<file path="config.mk">
export PLATFORM = ihp-sg13g2
export DESIGN_NAME = decode_stage_flat
export DESIGN_NICKNAME = d
export VERILOG_FILES = /design/src/rtl/lite16_pkg.sv /design/src/rtl/decode_stage_if.sv /design/src/rtl/lite16_regfile.sv /design/src/rtl/decode_stage.sv /design/src/flat_wrapper.sv
export SDC_FILE = /design/constraint.sdc
export NUM_CORES = 1
export LEC_CHECK = 0
export BUFFER_PORTS_ARGS = -buffer_cell sg13g2_buf_1
export CAP_MARGIN = 20
export CORE_ASPECT_RATIO = 0.8
export CORE_UTILIZATION = 31
export DETAILED_ROUTE_END_ITERATION = 10
export SETUP_SLACK_MARGIN = 0.2
export SYNTH_ARGS = -nofsm -noshare
export SYNTH_HDL_FRONTEND = slang
export SYNTH_SLANG_ARGS = --single-unit
</file>
<file path="constraint.sdc">
create_clock -name clk -period 2.1 [get_ports clk]
set_clock_uncertainty 0.2 [all_clocks]
set_input_delay 0 -clock clk [delete_from_list [all_inputs] [get_ports clk]]
set_output_delay 0 -clock clk [all_outputs]
set_load 0.02 [all_outputs]
</file>
<file path="src/rtl/lite16_pkg.sv">
// lite16_pkg: shared encodings, field positions and bundle type for the lite16 decode stage
package lite16_pkg;
  localparam int WORD = 16;
  localparam int REG_COUNT = 8;
  localparam int AW = 3;
  localparam int CLS_HI = 15, CLS_LO = 14;
  localparam int OP_HI = 13, OP_LO = 11;
  localparam int DST_HI = 10, DST_LO = 8;
  localparam int SA_HI = 7, SA_LO = 5;
  localparam int SB_HI = 4, SB_LO = 2;
  localparam int IMM_HI = 7, IMM_LO = 0;
  typedef enum logic [1:0] {CLS_R = 2'b00, CLS_I = 2'b01, CLS_CMP = 2'b10, CLS_ILL = 2'b11} cls_e;
  typedef struct packed {
    logic [2:0]      codeop;
    logic [WORD-1:0] a;
    logic [WORD-1:0] b;
    logic [WORD-1:0] rd;
    logic            ri;
    logic [AW-1:0]   dst;
    logic            wr_en;
    logic            is_cmp;
  } bundle_t;
  // R0 is never tracked, so its one-hot mask is empty
  function automatic logic [REG_COUNT-1:0] onehot(input logic [AW-1:0] r);
    return (r == '0) ? '0 : ({{(REG_COUNT-1){1'b0}}, 1'b1} << r);
  endfunction
endpackage

</file>
<file path="src/rtl/decode_stage_if.sv">
// decode_stage_if: fetch handshake, write-back port and ALU operand bundle
interface decode_stage_if;
  import lite16_pkg::*;
  logic            instr_valid;
  logic [WORD-1:0] instr;
  logic            instr_ready;
  logic            wb_en;
  logic [AW-1:0]   wb_addr;
  logic [WORD-1:0] wb_data;
  logic            ex_valid;
  logic            ex_ready;
  logic [2:0]      codeop;
  logic [WORD-1:0] a;
  logic [WORD-1:0] b;
  logic [WORD-1:0] rd;
  logic            ri;
  logic [AW-1:0]   dst;
  logic            wr_en;
  logic            is_cmp;
  logic            illegal;
  modport slave (
    input  instr_valid, instr, wb_en, wb_addr, wb_data, ex_ready,
    output instr_ready, ex_valid, codeop, a, b, rd, ri, dst, wr_en, is_cmp, illegal
  );
  modport master (
    output instr_valid, instr, wb_en, wb_addr, wb_data, ex_ready,
    input  instr_ready, ex_valid, codeop, a, b, rd, ri, dst, wr_en, is_cmp, illegal
  );
endinterface

</file>
<file path="src/rtl/lite16_regfile.sv">
// lite16_regfile: 8x16 register file, two read ports with write-back bypass, R0 hardwired to 0
module lite16_regfile import lite16_pkg::*; (
  input  logic            clk,
  input  logic            rst_n,
  input  logic [AW-1:0]   ra_i,
  input  logic [AW-1:0]   rb_i,
  input  logic            we_i,
  input  logic [AW-1:0]   wa_i,
  input  logic [WORD-1:0] wd_i,
  output logic [WORD-1:0] rda_o,
  output logic [WORD-1:0] rdb_o
);
  logic [WORD-1:0] mem_q [REG_COUNT];
  // commit write-back on the edge; R0 is never written
  always_ff @(posedge clk or negedge rst_n)
    if (!rst_n)
      for (int i = 0; i < REG_COUNT; i++) mem_q[i] <= '0;
    else if (we_i && wa_i != '0)
      mem_q[wa_i] <= wd_i;
  assign rda_o = (ra_i == '0) ? '0 : (we_i && wa_i == ra_i) ? wd_i : mem_q[ra_i];
  assign rdb_o = (rb_i == '0) ? '0 : (we_i && wa_i == rb_i) ? wd_i : mem_q[rb_i];
endmodule

</file>
<file path="src/rtl/decode_stage.sv">
// decode_stage: lite16 decoder with register scoreboard, hazard stall and registered ALU bundle
module decode_stage import lite16_pkg::*; (
  input logic clk,
  input logic rst_n,
  decode_stage_if.slave io
);
  cls_e                 cls;
  logic [2:0]           op;
  logic [AW-1:0]        dst, sa, sb, ra;
  logic [7:0]           imm;
  logic [WORD-1:0]      rda, rdb;
  logic [REG_COUNT-1:0] pend_q, pend_d, clr, set, busy;
  bundle_t              bun_q, bun_d;
  logic                 ex_valid_q, illegal_q, hazard, ready, acc, legal;
  assign cls   = cls_e'(io.instr[CLS_HI:CLS_LO]);
  assign op    = io.instr[OP_HI:OP_LO];
  assign dst   = io.instr[DST_HI:DST_LO];
  assign sa    = io.instr[SA_HI:SA_LO];
  assign sb    = io.instr[SB_HI:SB_LO];
  assign imm   = io.instr[IMM_HI:IMM_LO];
  assign legal = cls != CLS_ILL;
  // I-type only reads R[dst] (for rd), so port A is shared between srcA and dst
  assign ra    = (cls == CLS_I) ? dst : sa;
  lite16_regfile u_rf (
    .clk   (clk),
    .rst_n (rst_n),
    .ra_i  (ra),
    .rb_i  (sb),
    .we_i  (io.wb_en),
    .wa_i  (io.wb_addr),
    .wd_i  (io.wb_data),
    .rda_o (rda),
    .rdb_o (rdb)
  );
  // scoreboard update and hazard; the bundle still waiting in the output register counts as busy
  always_comb begin
    clr    = io.wb_en ? onehot(io.wb_addr) : '0;
    set    = (ex_valid_q && io.ex_ready && bun_q.wr_en) ? onehot(bun_q.dst) : '0;
    pend_d = (pend_q & ~clr) | set;
    busy   = (pend_q & ~clr) | ((ex_valid_q && bun_q.wr_en) ? onehot(bun_q.dst) : '0);
    hazard = ((cls == CLS_R || cls == CLS_CMP) && (busy[sa] || busy[sb])) ||
             ((cls == CLS_R || cls == CLS_I) && busy[dst]);
    ready  = rst_n && (!ex_valid_q || io.ex_ready) && !hazard;
    acc    = io.instr_valid && ready;
  end
  // operand bundle for the instruction currently offered
  always_comb begin
    bun_d        = '0;
    bun_d.codeop = op;
    bun_d.a      = (cls == CLS_I) ? '0 : rda;
    bun_d.b      = (cls == CLS_I) ? {8'h00, imm} : rdb;
    bun_d.rd     = (cls == CLS_I && op[0]) ? {rda[WORD-1:8], 8'h00} : '0;
    bun_d.ri     = cls == CLS_I;
    bun_d.dst    = (cls == CLS_CMP) ? '0 : dst;
    bun_d.wr_en  = cls != CLS_CMP;
    bun_d.is_cmp = cls == CLS_CMP;
  end
  // output register, sticky illegal flag and pending bits
  always_ff @(posedge clk or negedge rst_n)
    if (!rst_n) begin
      ex_valid_q <= 1'b0;
      illegal_q  <= 1'b0;
      pend_q     <= '0;
      bun_q      <= '0;
    end else begin
      pend_q <= pend_d;
      if (acc && !legal) illegal_q <= 1'b1;
      if (!ex_valid_q || io.ex_ready) ex_valid_q <= acc && legal;
      if (acc && legal) bun_q <= bun_d;
    end
  assign io.instr_ready = ready;
  assign io.ex_valid    = ex_valid_q;
  assign io.codeop      = bun_q.codeop;
  assign io.a           = bun_q.a;
  assign io.b           = bun_q.b;
  assign io.rd          = bun_q.rd;
  assign io.ri          = bun_q.ri;
  assign io.dst         = bun_q.dst;
  assign io.wr_en       = bun_q.wr_en;
  assign io.is_cmp      = bun_q.is_cmp;
  assign io.illegal     = illegal_q;
endmodule
</file>
<file path="src/flat_wrapper.sv">
// flat-port wrapper written by rule: the top's interface ports become plain ports
module decode_stage_flat import lite16_pkg::*;
  (clk, rst_n, io_instr_valid, io_instr, io_wb_en, io_wb_addr, io_wb_data, io_ex_ready, io_instr_ready, io_ex_valid, io_codeop, io_a, io_b, io_rd, io_ri, io_dst, io_wr_en, io_is_cmp, io_illegal);
  decode_stage_if io_i ();
  input logic clk;
  input logic rst_n;
  input wire logic [$bits(io_i.instr_valid)-1:0] io_instr_valid;
  input wire logic [$bits(io_i.instr)-1:0] io_instr;
  input wire logic [$bits(io_i.wb_en)-1:0] io_wb_en;
  input wire logic [$bits(io_i.wb_addr)-1:0] io_wb_addr;
  input wire logic [$bits(io_i.wb_data)-1:0] io_wb_data;
  input wire logic [$bits(io_i.ex_ready)-1:0] io_ex_ready;
  output wire logic [$bits(io_i.instr_ready)-1:0] io_instr_ready;
  output wire logic [$bits(io_i.ex_valid)-1:0] io_ex_valid;
  output wire logic [$bits(io_i.codeop)-1:0] io_codeop;
  output wire logic [$bits(io_i.a)-1:0] io_a;
  output wire logic [$bits(io_i.b)-1:0] io_b;
  output wire logic [$bits(io_i.rd)-1:0] io_rd;
  output wire logic [$bits(io_i.ri)-1:0] io_ri;
  output wire logic [$bits(io_i.dst)-1:0] io_dst;
  output wire logic [$bits(io_i.wr_en)-1:0] io_wr_en;
  output wire logic [$bits(io_i.is_cmp)-1:0] io_is_cmp;
  output wire logic [$bits(io_i.illegal)-1:0] io_illegal;
  assign io_i.instr_valid = io_instr_valid;
  assign io_i.instr = io_instr;
  assign io_i.wb_en = io_wb_en;
  assign io_i.wb_addr = io_wb_addr;
  assign io_i.wb_data = io_wb_data;
  assign io_i.ex_ready = io_ex_ready;
  assign io_instr_ready = io_i.instr_ready;
  assign io_ex_valid = io_i.ex_valid;
  assign io_codeop = io_i.codeop;
  assign io_a = io_i.a;
  assign io_b = io_i.b;
  assign io_rd = io_i.rd;
  assign io_ri = io_i.ri;
  assign io_dst = io_i.dst;
  assign io_wr_en = io_i.wr_en;
  assign io_is_cmp = io_i.is_cmp;
  assign io_illegal = io_i.illegal;
  decode_stage u_core (.clk(clk), .rst_n(rst_n), .io(io_i));
endmodule
</file>
* After elaboration in Yosys (flattened, before gate mapping) *
Index checks and enable logic that the tools add are counted.

cells by class
  $add $sub $neg = 0
  $mul = 0
  divide/modulo/power cells = 0
  magnitude comparators = 7
  equal/unequal tests = 6
  shifts and indexed selects = 2
  mux-type cells = 29
  bitwise gates (word level) = 7
  reduce and logical (&&, ||, !) cells = 29

operators by type and width
  operator               count
  $mux W16               12
  $bwmux W128            1
  $bmux W16 S3           2
  $demux W16 S3          1
  $mux W8                5
  $or A8 B8 Y8           2
  $shl A1 B3 Y8 const A  2
  $logic_and A1 B1 Y1    15
  $ge A4 B4 Y1 const B   3
  $logic_not A3 Y1       4
  $lt A3 B4 Y1 const B   3
  $not A3 Y4             3
  $bmux W1 S3            3
  $and A8 B8 Y8          1
  $not A8 Y8             1
  $eq A3 B3 Y1           2
  $mux W3                2
  $logic_or A1 B1 Y1     5
  $lt A4 B1 Y1 const B   1
  $ne A2 B2 Y1 const B   2
  $logic_not A1 Y1       3
  $mux W1                3
  $reduce_bool A3 Y1     1
  $eq A2 B1 Y1 const B   1
  2 further kinds        2

storage, ports and cells
  register bits after elaboration = 195
  latch bits = 0
  RAM bits = 0
  ROM bits = 0
  input port bits = 40
  output and inout bits = 60
  word-level logic and storage cells = 99
  memories = 0

* Logic depth before layout (Yosys ltp) *
Gate-level depths: netlist of run 1.

  word-level depth = 15
  gate-level depth with buffers = 13
  depth with buffers taken out = 8

* Hierarchy *
From an unflattened synthesis of run 1, not the netlist that was laid out.

unflattened totals
  cells, all modules = 930
  area total of the unflattened synthesis = 18257.7 sq um

by module, submodules not included
  module          times used  cells each  area an instance (sq um)  seq. area each (sq um)
  lite16_regfile  1           602         12930.6                   5486.7
  decode_stage    1           328         5327.0                    2841.4

* Worst setup path before layout of run 1 *
OpenSTA, ideal clock, no wires.

  path kind = reg-to-reg
  start = reg u_core.bun_q, in the netlist u_core.io.wr_en
  end = reg u_core.bun_q, in the netlist u_core.io.codeop[0]
  arrival = 1.458 ns
  data required time = 1.777 ns
  setup slack = 0.319 ns
  stages on the path, launching flop included = 11
  path through = dfrbpq_1 and3_1 buf_1 nor2b_1 or4_2 and4_2 a22oi_1 nand3b_1 buf_4 buf_8 mux2_2

between the ends
  longest elaborated chain between the ends = 12

ends and longest elaborated chain
  what                           line                RTL
  start, declared                decode_stage.sv:13  bundle_t bun_q, bun_d;
  start signal, assigned         decode_stage.sv:69  if (acc && legal) bun_q <= bun_d;
  $logic_and A1 B1 Y1 *          decode_stage.sv:40  busy = (pend_q & ~clr) | ((ex_valid_q && bun_q.wr_en) ? onehot(bun_q.dst) : '0);
  $mux W8 *                      decode_stage.sv:40
  $or A8 B8 Y8 *                 decode_stage.sv:40
  $bmux W1 S3                    decode_stage.sv:41  hazard = ((cls == CLS_R || cls == CLS_CMP) && (busy[sa] || busy[sb])) ||
  $mux W1 (implied by the code)  decode_stage.sv:41
  $logic_or A1 B1 Y1             decode_stage.sv:41
  $logic_and A1 B1 Y1            decode_stage.sv:41
  $logic_or A1 B1 Y1 *           decode_stage.sv:41
  $logic_not A1 Y1 *             decode_stage.sv:43  ready = rst_n && (!ex_valid_q || io.ex_ready) && !hazard;
  $logic_and A1 B1 Y1 *          decode_stage.sv:43
  $logic_and A1 B1 Y1 *          decode_stage.sv:44  acc = io.instr_valid && ready;
  $logic_and A1 B1 Y1 *          decode_stage.sv:69

Mark *: on every way between the ends. The rest lies on a longest branch, timed or not. The select of a mux whose other input is x is not followed.
A chain may end at the register's enable or synchronous reset.

* Worst setup path in the final report of run 1 *
  start = reg u_core.bun_q, in the netlist u_core.io.dst[1]
  end = reg u_core.bun_q, in the netlist u_core.io.a[14]

between the ends
  longest elaborated chain between the ends = 13

ends and longest elaborated chain
  what                                               line                RTL
  $logic_not A3 Y1 or $shl A1 B3 Y8 (tied branches)  lite16_pkg.sv:25    return (r == '0) ? '0 : ({{(REG_COUNT-1){1'b0}}, 1'b1} << r);
  $mux W8 *                                          lite16_pkg.sv:25
  $mux W8 *                                          decode_stage.sv:40
  $or A8 B8 Y8 *                                     decode_stage.sv:40
  $bmux W1 S3                                        decode_stage.sv:41
  $mux W1 (implied by the code)                      decode_stage.sv:41
  $logic_or A1 B1 Y1                                 decode_stage.sv:41
  $logic_and A1 B1 Y1                                decode_stage.sv:41
  $logic_or A1 B1 Y1 *                               decode_stage.sv:41
  $logic_not A1 Y1 *                                 decode_stage.sv:43
  $logic_and A1 B1 Y1 *                              decode_stage.sv:43
  $logic_and A1 B1 Y1 *                              decode_stage.sv:44
  $logic_and A1 B1 Y1 *                              decode_stage.sv:69

Marks and branches as above.

==> flow_summary.toml, run 1 <==
[worst_setup_path]
critical-path-top-cell-by-count = "buf_8"
worstPathRequired_ns = 2.16
cp_cell_sequence = "and3_2 -> nor2b_2 -> or4_2 -> and4_2 -> a22oi_1 -> nand3b_1 -> buf_4 -> buf_8 -> buf_8 -> nor3_2 -> a21o_1"
worstSetupPathType = "flop to flop"
start_kind = "flop"
crit_buf_inv = 3
crit_arrival_ns = 1.95
critPathSlowestCell = "or4_2"
crit_path_end_kind = "flop"
cp_max_fo = 7
cp_slowest_stage_delay_ns = 0.22
critical-path-top-delay-family = "simple AND/OR/NAND/NOR gates"

[layout]
nFillCells = 3319
syn2layout_area_growth_pct = 19.95
n_antenna_cell = 0
fin_area_um2 = 20880
final_layout_size_suffix_gt1_frac = 0.1173
finish.utilization = 0.3797
layout.nets = 1166

[timing]
fin_crit_ns = 1.892
slew_headroom = 0.7949
rsz0062_at_grt = "yes"
fin_crit_sh = 0.9008
drv_fanout = 1
tightest_slew_ns = 0.5142
maxSlewViolCount = 0
finalSetupTns_ns = 0
finalSetupViolCount = 0
final_hold_viol_count = 0
max_freq_ghz = 0.5287
fin_ws_ns = 0.2084

[cts]
cts.root.buffer_cell = "buf_8"
clock_sinks = 170
cts.clk_slew.worst_paths_ns = 0.03
cts_tree = "done"
cts_made_buffers = 49
clkLatencyLatePin_ns = 0.37
htreeDepth = 5
cts_max_path_buffers = 3

[place]
port-buffer-count = 91
dp_slack_ns = -0.01550
placed_area_um2 = 18160
dp_hpwl_um = 31100
gp_congestion = 0.4982

[pwr]
vdd_ir_drop_max_uv = 13700
p_per_area_nw_per_um2 = 522.6
power_uw = 10910
p_leak_uw = 2.286

[grt]
first_global_vias = 8171
antenna_found_initial = 0
grt_pass1_wl_um = 62540
grt_overflow = 0
grt_max_degree = 17
grt_use_total = 0.07390

[synthesis]
netlist_top_cells_count = "170 x dfrbpq_1, 163 x mux2_1, 77 x o21ai_1, 60 x buf_1, 46 x nor2_1"
yosysTopAreaCellShare = 0.4785
syn_area_per_cell_um2 = 20.17
synth_flop_cell = "dfrbpq_1"
yosys.area.top_type = "dfrbpq_1"
synth_warnings = 1
synthDistinctLibCells = 39
yosysMostFrequentCell = "dfrbpq_1"
yosysSeqAreaShare = 0.4785
synthTopCellsByArea = "dfrbpq_1 48%, mux2_1 17%, mux4_1 6.1%, o21ai_1 4.0%, buf_1 2.5%"
synth-seq-cells = 170
syn_area_um2 = 17400
syn-instance-count = 863

[route]
firstDrtPassIters = 4
wl_um = 41600
metal2_length_um = 20370
routed_via_density = 6.726
routed-wl-metal3_um = 20220
drt_iter0_markers = 389
wl_metal4_um = 1013
antenna_left = 0
wl_per_cell_um = 36.68
drc = 0
vias = 7627

[flow_run]
cap_violations = 0

[floorplan]
die_h_um = 246.9
taps = 0
core_area_um2 = 54990
start_util = 0.3165
io_pins = 100
fp-row-count = 55
dieArea_um2 = 74060
die_x_um = 299.9

[hold_path]
hp-class = "input pin to flop"

[outcome]
violations = "fanout limit"
status = "finished, violations left"
[routing by layer]
| layer | GRT usage | share of wire |
|---|---|---|
| Metal2 | 0.1637 | 0.49 |
| Metal4 | 0.002461 | 0.024 |
| Metal3 | 0.1320 | 0.49 |
| Metal5 | 0 | 0 |
[state kept, by name, indices dropped and copies added, names as in the netlist]
| signal | cells |
|---|---|
| u_core.pend_q | 7 |
| u_core.io.dst | 3 |
| u_core.io.is_cmp | 1 |
| u_core.io.ri | 1 |
| u_core.u_rf.mem_q | 112 |
| u_core.io.b | 16 |
| u_core.io.a | 16 |
| u_core.io.wr_en | 1 |
| u_core.io.rd | 8 |
| u_core.io.illegal | 1 |
| u_core.io.ex_valid | 1 |
| u_core.io.codeop | 3 |
[final timing paths]
check,cells after the start,from,slack (ns),end
max reg2reg,11,u_core.io.dst[1],0.21,u_core.io.a[14]
max in group asynchronous,7,rst_n,0.54,u_core.io.b[11]
min in group asynchronous,3,rst_n,0.34,u_core.io.b[4]
min reg2reg,2,u_core.io.b[11],0.08,u_core.io.b[11]
min,3,io_wb_data[3],0.07,u_core.u_rf.mem_q[83]
max,11,u_core.io.dst[1],0.21,u_core.io.a[14]
[power by group]
group	switching, uW	internal (uW)
clock network	1090	2270
logic	911	938
registers	346	5350
[layout make-up]
| type | instances | area [um2] | area share |
|---|---|---|---|
| sequential | 170 | 8337 | 0.3994 |
| multi-input combinational | 573 | 7873 | 0.3771 |
| timing repair buffer | 310 | 2974 | 0.1424 |
| clock buffer | 49 | 1504 | 0.07205 |
| inverter | 14 | 76.20 | 0.003650 |
| tie | 8 | 58.06 | 0.002781 |
| clock inverter | 10 | 54.43 | 0.002607 |
[stage by stage]
step                      instances  hold slack, ns
after floorplan                 870         -0.1083
after detailed placement       1007        0.008454
after global routing           1134         0.05374
after global placement         1007        0.003841
final                          1134         0.06826
after CTS                      1131         0.03581
[layout by cell type (no fill, tap or decap), drive strengths merged, types with 4 or more instances in the layout]
cell type,synthesis,final
buf,105,305
dfrbpq,170,170
mux2,166,166
o21ai,77,77
dlygate4sd3,0,54
nor2,47,47
nand2,45,45
nor3,30,30
mux4,28,28
inv,14,24
a22oi,23,23
a221oi,22,22
nand2b,21,21
a21o,20,20
a21oi,19,19
and2,13,13
nor2b,13,13
nand4,11,11
nand3,10,10
tielo,1,8
or2,8,8
xnor2,6,6
and4,4,4
[repair_timing]
action	in CTS	in global routing
setup endpoints to repair	44	42
setup buffers	11	3
hold buffers	54	0
cloned	0	0
pin swaps	4	12
gates resized for setup	8	30
hold endpoints to repair	186	0
[logic make-up after synthesis]
kind of cell	Yosys count	share of synthesized area
buf+inv	119	0.07204
mux	194	0.2347
other cells	1	0.0004170
simple gates	212	0.1120
flops	170	0.4785
xor+xnor	6	0.005004
compound gates	161	0.09733
[worst min-delay path: stages]
cell,delay (ns)
dlygate4sd3_1,0.36
buf_1,0.12
mux2_1,0.13
No activity file was read; power rests on OpenSTA's default activity.
==> inputs of run 2 (changes only) <==
--- a/config.mk
+++ b/config.mk
@@ -10,6 +10,7 @@
 export CORE_ASPECT_RATIO = 0.8
 export CORE_UTILIZATION = 31
 export DETAILED_ROUTE_END_ITERATION = 10
+export MAX_ROUTING_LAYER = Metal4
 export SETUP_SLACK_MARGIN = 0.2
 export SYNTH_ARGS = -nofsm -noshare
 export SYNTH_HDL_FRONTEND = slang
==> flow_summary.toml, run 2 (synthesized netlist as in run 1, its figures left out) <==
[layout]
final_common_cell = "buf_1"
syn2layout_area_growth_pct = 19.77
most-common-layout-cells = "214 x buf_1, 165 x dfrbpq_1, 163 x mux2_1, 77 x o21ai_1, 54 x dlygate4sd3_1"
fin_area_um2 = 20840
regMostFlops = "u_core.u_rf.mem_q"
n_antenna_cell = 0
largest_reg_flops = 112
finish.utilization = 0.3791
final_layout_size_suffix_gt1_frac = 0.1147
layout.nets = 1165

[outcome]
violations = "fanout limit"
status = "finished, violations left"

[worst_setup_path]
critPathSlowestCell = "nand3b_1"
crit_arrival_ns = 1.94
worstSetupPathType = "flop to flop"
cp_slowest_stage_delay_ns = 0.22
critical-path-top-delay-family = "simple AND/OR/NAND/NOR gates"
cp_cell_sequence = "nand3b_1 -> buf_1 -> or2_2 -> a21oi_1 -> or4_1 -> a22oi_1 -> nand3b_1 -> buf_4 -> buf_8 -> buf_8 -> nor3_2 -> a21o_1"
worstPathRequired_ns = 2.15
crit_path_end_kind = "flop"
crit_buf_inv = 4
cp_max_fo = 7
start_kind = "flop"

[grt]
use_metal2 = 0.1643
grt-busiest-layer = "Metal2"
antenna_found_initial = 0
use_metal3 = 0.1316
grt_overflow = 0
grt_max_degree = 17
grt_use_total = 0.1019
grt_pass1_wl_um = 62630
first_global_vias = 8232
use_metal4 = 0.002461

[route]
antenna_left = 0
routed_via_density = 6.668
firstDrtPassIters = 4
vias = 7555
drc = 0
wl_per_cell_um = 36.65
drt_iter0_markers = 381
wl_um = 41520

[timing]
maxSlewViolCount = 0
tightest_slew_ns = 0.5249
final_hold_viol_count = 0
rsz0062_at_grt = "yes"
whs_ns = 0.06273
fin_crit_ns = 1.890
finalSetupViolCount = 0
finalSetupTns_ns = 0
drv_fanout = 1
max_freq_ghz = 0.5290
fin_crit_sh = 0.9001
slew_headroom = 0.7906

[floorplan]
die_x_um = 299.9
dieArea_um2 = 74060
fp-row-count = 55
core_area_um2 = 54990
taps = 0
die_h_um = 246.9
start_util = 0.3165
io_pins = 100

[cts]
cts.root.buffer_cell = "buf_8"
clkLatencyLatePin_ns = 0.37
htreeDepth = 5
cts.clk_slew.worst_paths_ns = 0.03
clock_sinks = 170
cts_made_buffers = 49
cts_max_path_buffers = 3
cts_tree = "done"

[pwr]
pwr-share-seq = 0.522
p_int_uw = 8556
p_leak_uw = 2.287
power_switching_uw = 2341
pwr-share-comb = 0.169
vdd_ir_drop_max_uv = 13660
p_per_area_nw_per_um2 = 522.9
swShare = 0.2148
p_clk_frac = 0.308

[hold_path]
hp-class = "input pin to flop"

[place]
port-buffer-count = 91
gp_congestion = 0.6183
placed_area_um2 = 18160
dp_hpwl_um = 31100

[flow_run]
cap_violations = 0
## run 2: repair_timing
action,4_1_cts,5_1_grt
hold buffers,54,0
setup buffers,11,2
endpoints found under the hold margin,186,0
gates resized for setup,8,26
endpoints found under the setup margin,44,42
pin swaps,4,10
## run 2: final timing paths
check / start / endpoint / slack [ns] / cells after the start
max: u_core.io.dst[1] / u_core.io.a[14] / 0.21 / 12
min in group asynchronous: rst_n / u_core.io.b[4] / 0.32 / 3
min: io_instr[10] / u_core.io.dst[2] / 0.06 / 4
max reg2reg: u_core.io.dst[1] / u_core.io.a[14] / 0.21 / 12
max in group asynchronous: rst_n / u_core.io.b[11] / 0.56 / 7
min reg2reg: u_core.io.b[11] / u_core.io.b[11] / 0.08 / 2
## run 2: worst min-delay path, cell delays in order
cell and delay, ns:
dlygate4sd3_1 0.36, buf_1 0.11, inv_1 0.06, o21ai_1 0.06
## run 2: area by class of cell
class	instances	area, um2
Clock buffer	49	1504
Clock inverter	10	54.43
Fill cell	3322	34140
Inverter	14	76.20
Multi-Input combinational cell	573	7867
Sequential cell	170	8337
Tie cell	8	58.06
Timing Repair Buffer	309	2947
## run 2: per-layer routing
| metal | share of wire | wire length [um] |
|---|---|---|
| Metal5 | 0 | 0 |
| Metal4 | 0.025 | 1036 |
| Metal3 | 0.48 | 20120 |
| Metal2 | 0.49 | 20360 |
## run 2: through the flow
step / instances / setup slack [ns] / total power, uW
2_1_floorplan: 870 / 0.3191 / 6835
3_5_place_dp: 1007 / -0.01550 / 7412
3_3_place_gp: 1007 / 0.04872 / 7379
4_1_cts: 1131 / 0.2048 / 10880
5_1_grt: 1133 / 0.1547 / 11280
6_report: 1133 / 0.2097 / 10900
## run 2: power by group through the flow
stage	Combinational, uW	Sequential, uW	Clock (uW)
final	1840	5690	3360
after floorplan	1090	5740	0
after detailed placement	1700	5720	0
after global placement	1680	5700	0
after CTS	1820	5690	3370
after global routing	2000	5750	3530
==> inputs of run 3 (changes only) <==
--- a/config.mk
+++ b/config.mk
@@ -14,4 +14,6 @@
 export SETUP_SLACK_MARGIN = 0.2
 export SYNTH_ARGS = -nofsm -noshare
 export SYNTH_HDL_FRONTEND = slang
+export SYNTH_HIERARCHICAL = 1
 export SYNTH_SLANG_ARGS = --single-unit
+export TNS_END_PERCENT = 5
==> flow_summary.toml, run 3 <==
[layout]
nFillCells = 3583
most-common-layout-cells = "215 x buf_1, 179 x mux2_1, 165 x dfrbpq_1, 70 x o21ai_1, 62 x nand2_1"
finish.utilization = 0.3694
regMostFlops = "u_core/u_rf/mem_q"
largest_reg_flops = 112
n_antenna_cell = 0
final_common_cell = "buf_1"
syn2layout_area_growth_pct = 18.01
final_layout_size_suffix_gt1_frac = 0.1521
layout.nets = 1255
fin_area_um2 = 21550

[worst_setup_path]
critical-path-top-delay-family = "buffers and inverters"
cp_max_fo = 6
crit_path_end_kind = "flop"
crit_buf_inv = 4
cp_cell_sequence = "buf_1 -> nand2b_2 -> dlygate4sd3_1 -> o21ai_1 -> nand4_1 -> nand4_1 -> o21ai_1 -> nor4_2 -> buf_4 -> buf_2 -> mux2_1"
crit_arrival_ns = 1.98
critPathSlowestCell = "dlygate4sd3_1"
cp_slowest_stage_delay_ns = 0.42
worstSetupPathType = "input pin to flop"
worstPathRequired_ns = 2.15
start_kind = "input pin"

[floorplan]
die_x_um = 306.3
fp-row-count = 57
taps = 0
die_h_um = 252.1
io_pins = 100
core_area_um2 = 58330
start_util = 0.3130
dieArea_um2 = 77220

[timing]
slew_headroom = 0.8041
final_hold_viol_count = 0
max_freq_ghz = 0.5188
whs_ns = 0.02399
maxSlewViolCount = 0
tightest_slew_ns = 0.4911
drv_fanout = 1
finalSetupViolCount = 0
fin_crit_sh = 0.9178
fin_crit_ns = 1.927
rsz0062_at_grt = "yes"
finalSetupTns_ns = 0

[synthesis]
synth_flop_cell = "dfrbpq_1"
syn-instance-count = 930
syn_area_um2 = 18260
syn_area_per_cell_um2 = 19.63
yosysSeqAreaShare = 0.4561
synthTopCellsByArea = "dfrbpq_1 46%, mux2_1 18%, buf_8 4.3%, o21ai_1 3.5%, mux4_1 3.1%"
netlist_top_cells_count = "179 x mux2_1, 170 x dfrbpq_1, 70 x o21ai_1, 69 x nand2_1, 46 x inv_1"
yosys.area.top_type = "dfrbpq_1"
synthDistinctLibCells = 39
yosysTopAreaCellShare = 0.4561
synth_warnings = 5
synth-seq-cells = 170
yosysMostFrequentCell = "mux2_1"

[pwr]
vdd_ir_drop_max_uv = 8168
p_per_area_nw_per_um2 = 512.6
p_leak_uw = 2.461

[route]
drt_iter0_markers = 471
antenna_left = 0
routed-wl-metal3_um = 20620
wl_metal4_um = 1433
vias = 8078
firstDrtPassIters = 5
drc = 0
wl_per_cell_um = 34.43
metal2_length_um = 20050
routed_via_density = 6.605
wl_um = 42110

[cts]
cts_max_path_buffers = 3
cts.clk_slew.worst_paths_ns = 0.03
cts.root.buffer_cell = "buf_8"
clkLatencyLatePin_ns = 0.37
htreeDepth = 5
cts_tree = "done"
cts_made_buffers = 49
clock_sinks = 170

[flow_run]
cap_violations = 0

[grt]
grt_max_degree = 17
grt_use_total = 0.09621
first_global_vias = 8598
grt_pass1_wl_um = 63200
antenna_found_initial = 0
grt_overflow = 0

[place]
gp_congestion = 0.6277
dp_hpwl_um = 31330
placed_area_um2 = 18760
port-buffer-count = 91

[outcome]
violations = "fanout limit"
status = "finished, violations left"

[hold_path]
hp-class = "input pin to flop"
==> run 3: cell types whose count changed after synthesis, sizes merged, moves of 11 or more <==
| cell | change |
|---|---|
| nand2 | +43 |
| inv | +32 |
| mux2 | +21 |
| nand3 | +19 |
| a21o | -18 |
| nor2b | +18 |
| a221oi | -17 |
| nand3b | +17 |
| buf | -16 |
| nand4 | +15 |
| mux4 | -13 |
| nor3 | -13 |
| and4 | +11 |
==> run 3: power by group <==
part           total (uW)  internal [uW]  switching (uW)
Sequential           5690           5340             354
Combinational        1960           1020             935
Clock                3400           2270            1120
==> run 3: cell type report <==
type                    instances  area, um2  share of cell area
repair buffers                316       3079              0.1429
flip-flops and latches        170       8337              0.3869
tie cells                       8      58.06            0.002695
multi-input cells             624       8263              0.3835
clock inverters                10      54.43            0.002526
clock buffers                  49       1504             0.06981
inverters                      46      250.4             0.01162
==> run 3: kinds of logic after synthesis <==
logic type	share of synthesized area
other	0.0003975
xor gates and xnor gates	0.004770
muxes	0.2179
buffers and inverters	0.09530
and+or+nand+nor	0.1637
DFF	0.4561
AOI/OAI and AO/OA	0.06178
==> run 3: final timing paths <==
| kind | start | endpoint | slack [ns] | depth (start not counted) |
|---|---|---|---|---|
| worst max-delay path | io_wb_addr[1] | u_core/io.codeop[2] | 0.17 | 11 |
| worst min-delay path | io_wb_addr[0] | u_core/u_rf/mem_q[44] | 0.02 | 5 |
| worst max register to register | u_core/io.dst[2] | u_core/io.wr_en | 0.19 | 10 |
| worst min register to register | u_core/io.illegal | u_core/io.illegal | 0.08 | 1 |
| max in group asynchronous | rst_n | u_core/u_rf/mem_q[19] | 0.65 | 7 |
| min in group asynchronous | rst_n | u_core/io.ri | 0.19 | 3 |
==> run 3: metal layers <==
metal   global-route usage  share of wire  vias up
Metal5                   -              0        -
Metal4           0.0008178          0.034        0
Metal3              0.1254           0.49      238
Metal2              0.1553           0.48     3867
Metal1                   -              -     3973
==> run 3: through the flow <==
| stage | power, uW | setup WS [ns] | instances |
|---|---|---|---|
| CTS | 10980 | 0.1309 | 1200 |
| detailed placement | 7509 | 0.03418 | 1088 |
| global route | 11430 | 0.1022 | 1223 |
| floorplan | 6932 | 0.3183 | 937 |
| finish | 11040 | 0.1727 | 1223 |
| global placement | 7482 | 0.08031 | 1088 |
==> run 3: worst min-delay path: cells and delay by family <==
kind          cells  cell delay (ns)
simple gates      2             0.17
mux               1             0.11
buf+inv           2             0.24
==> run 3: what timing repair did <==
action / CTS / global route
endpoints found under the hold margin: 187 / 0
setup buffers: 2 / 23
pin swaps: 3 / 19
endpoints found under the setup margin: 45 / 50
hold buffers: 51 / 0
gates resized for setup: 3 / 46
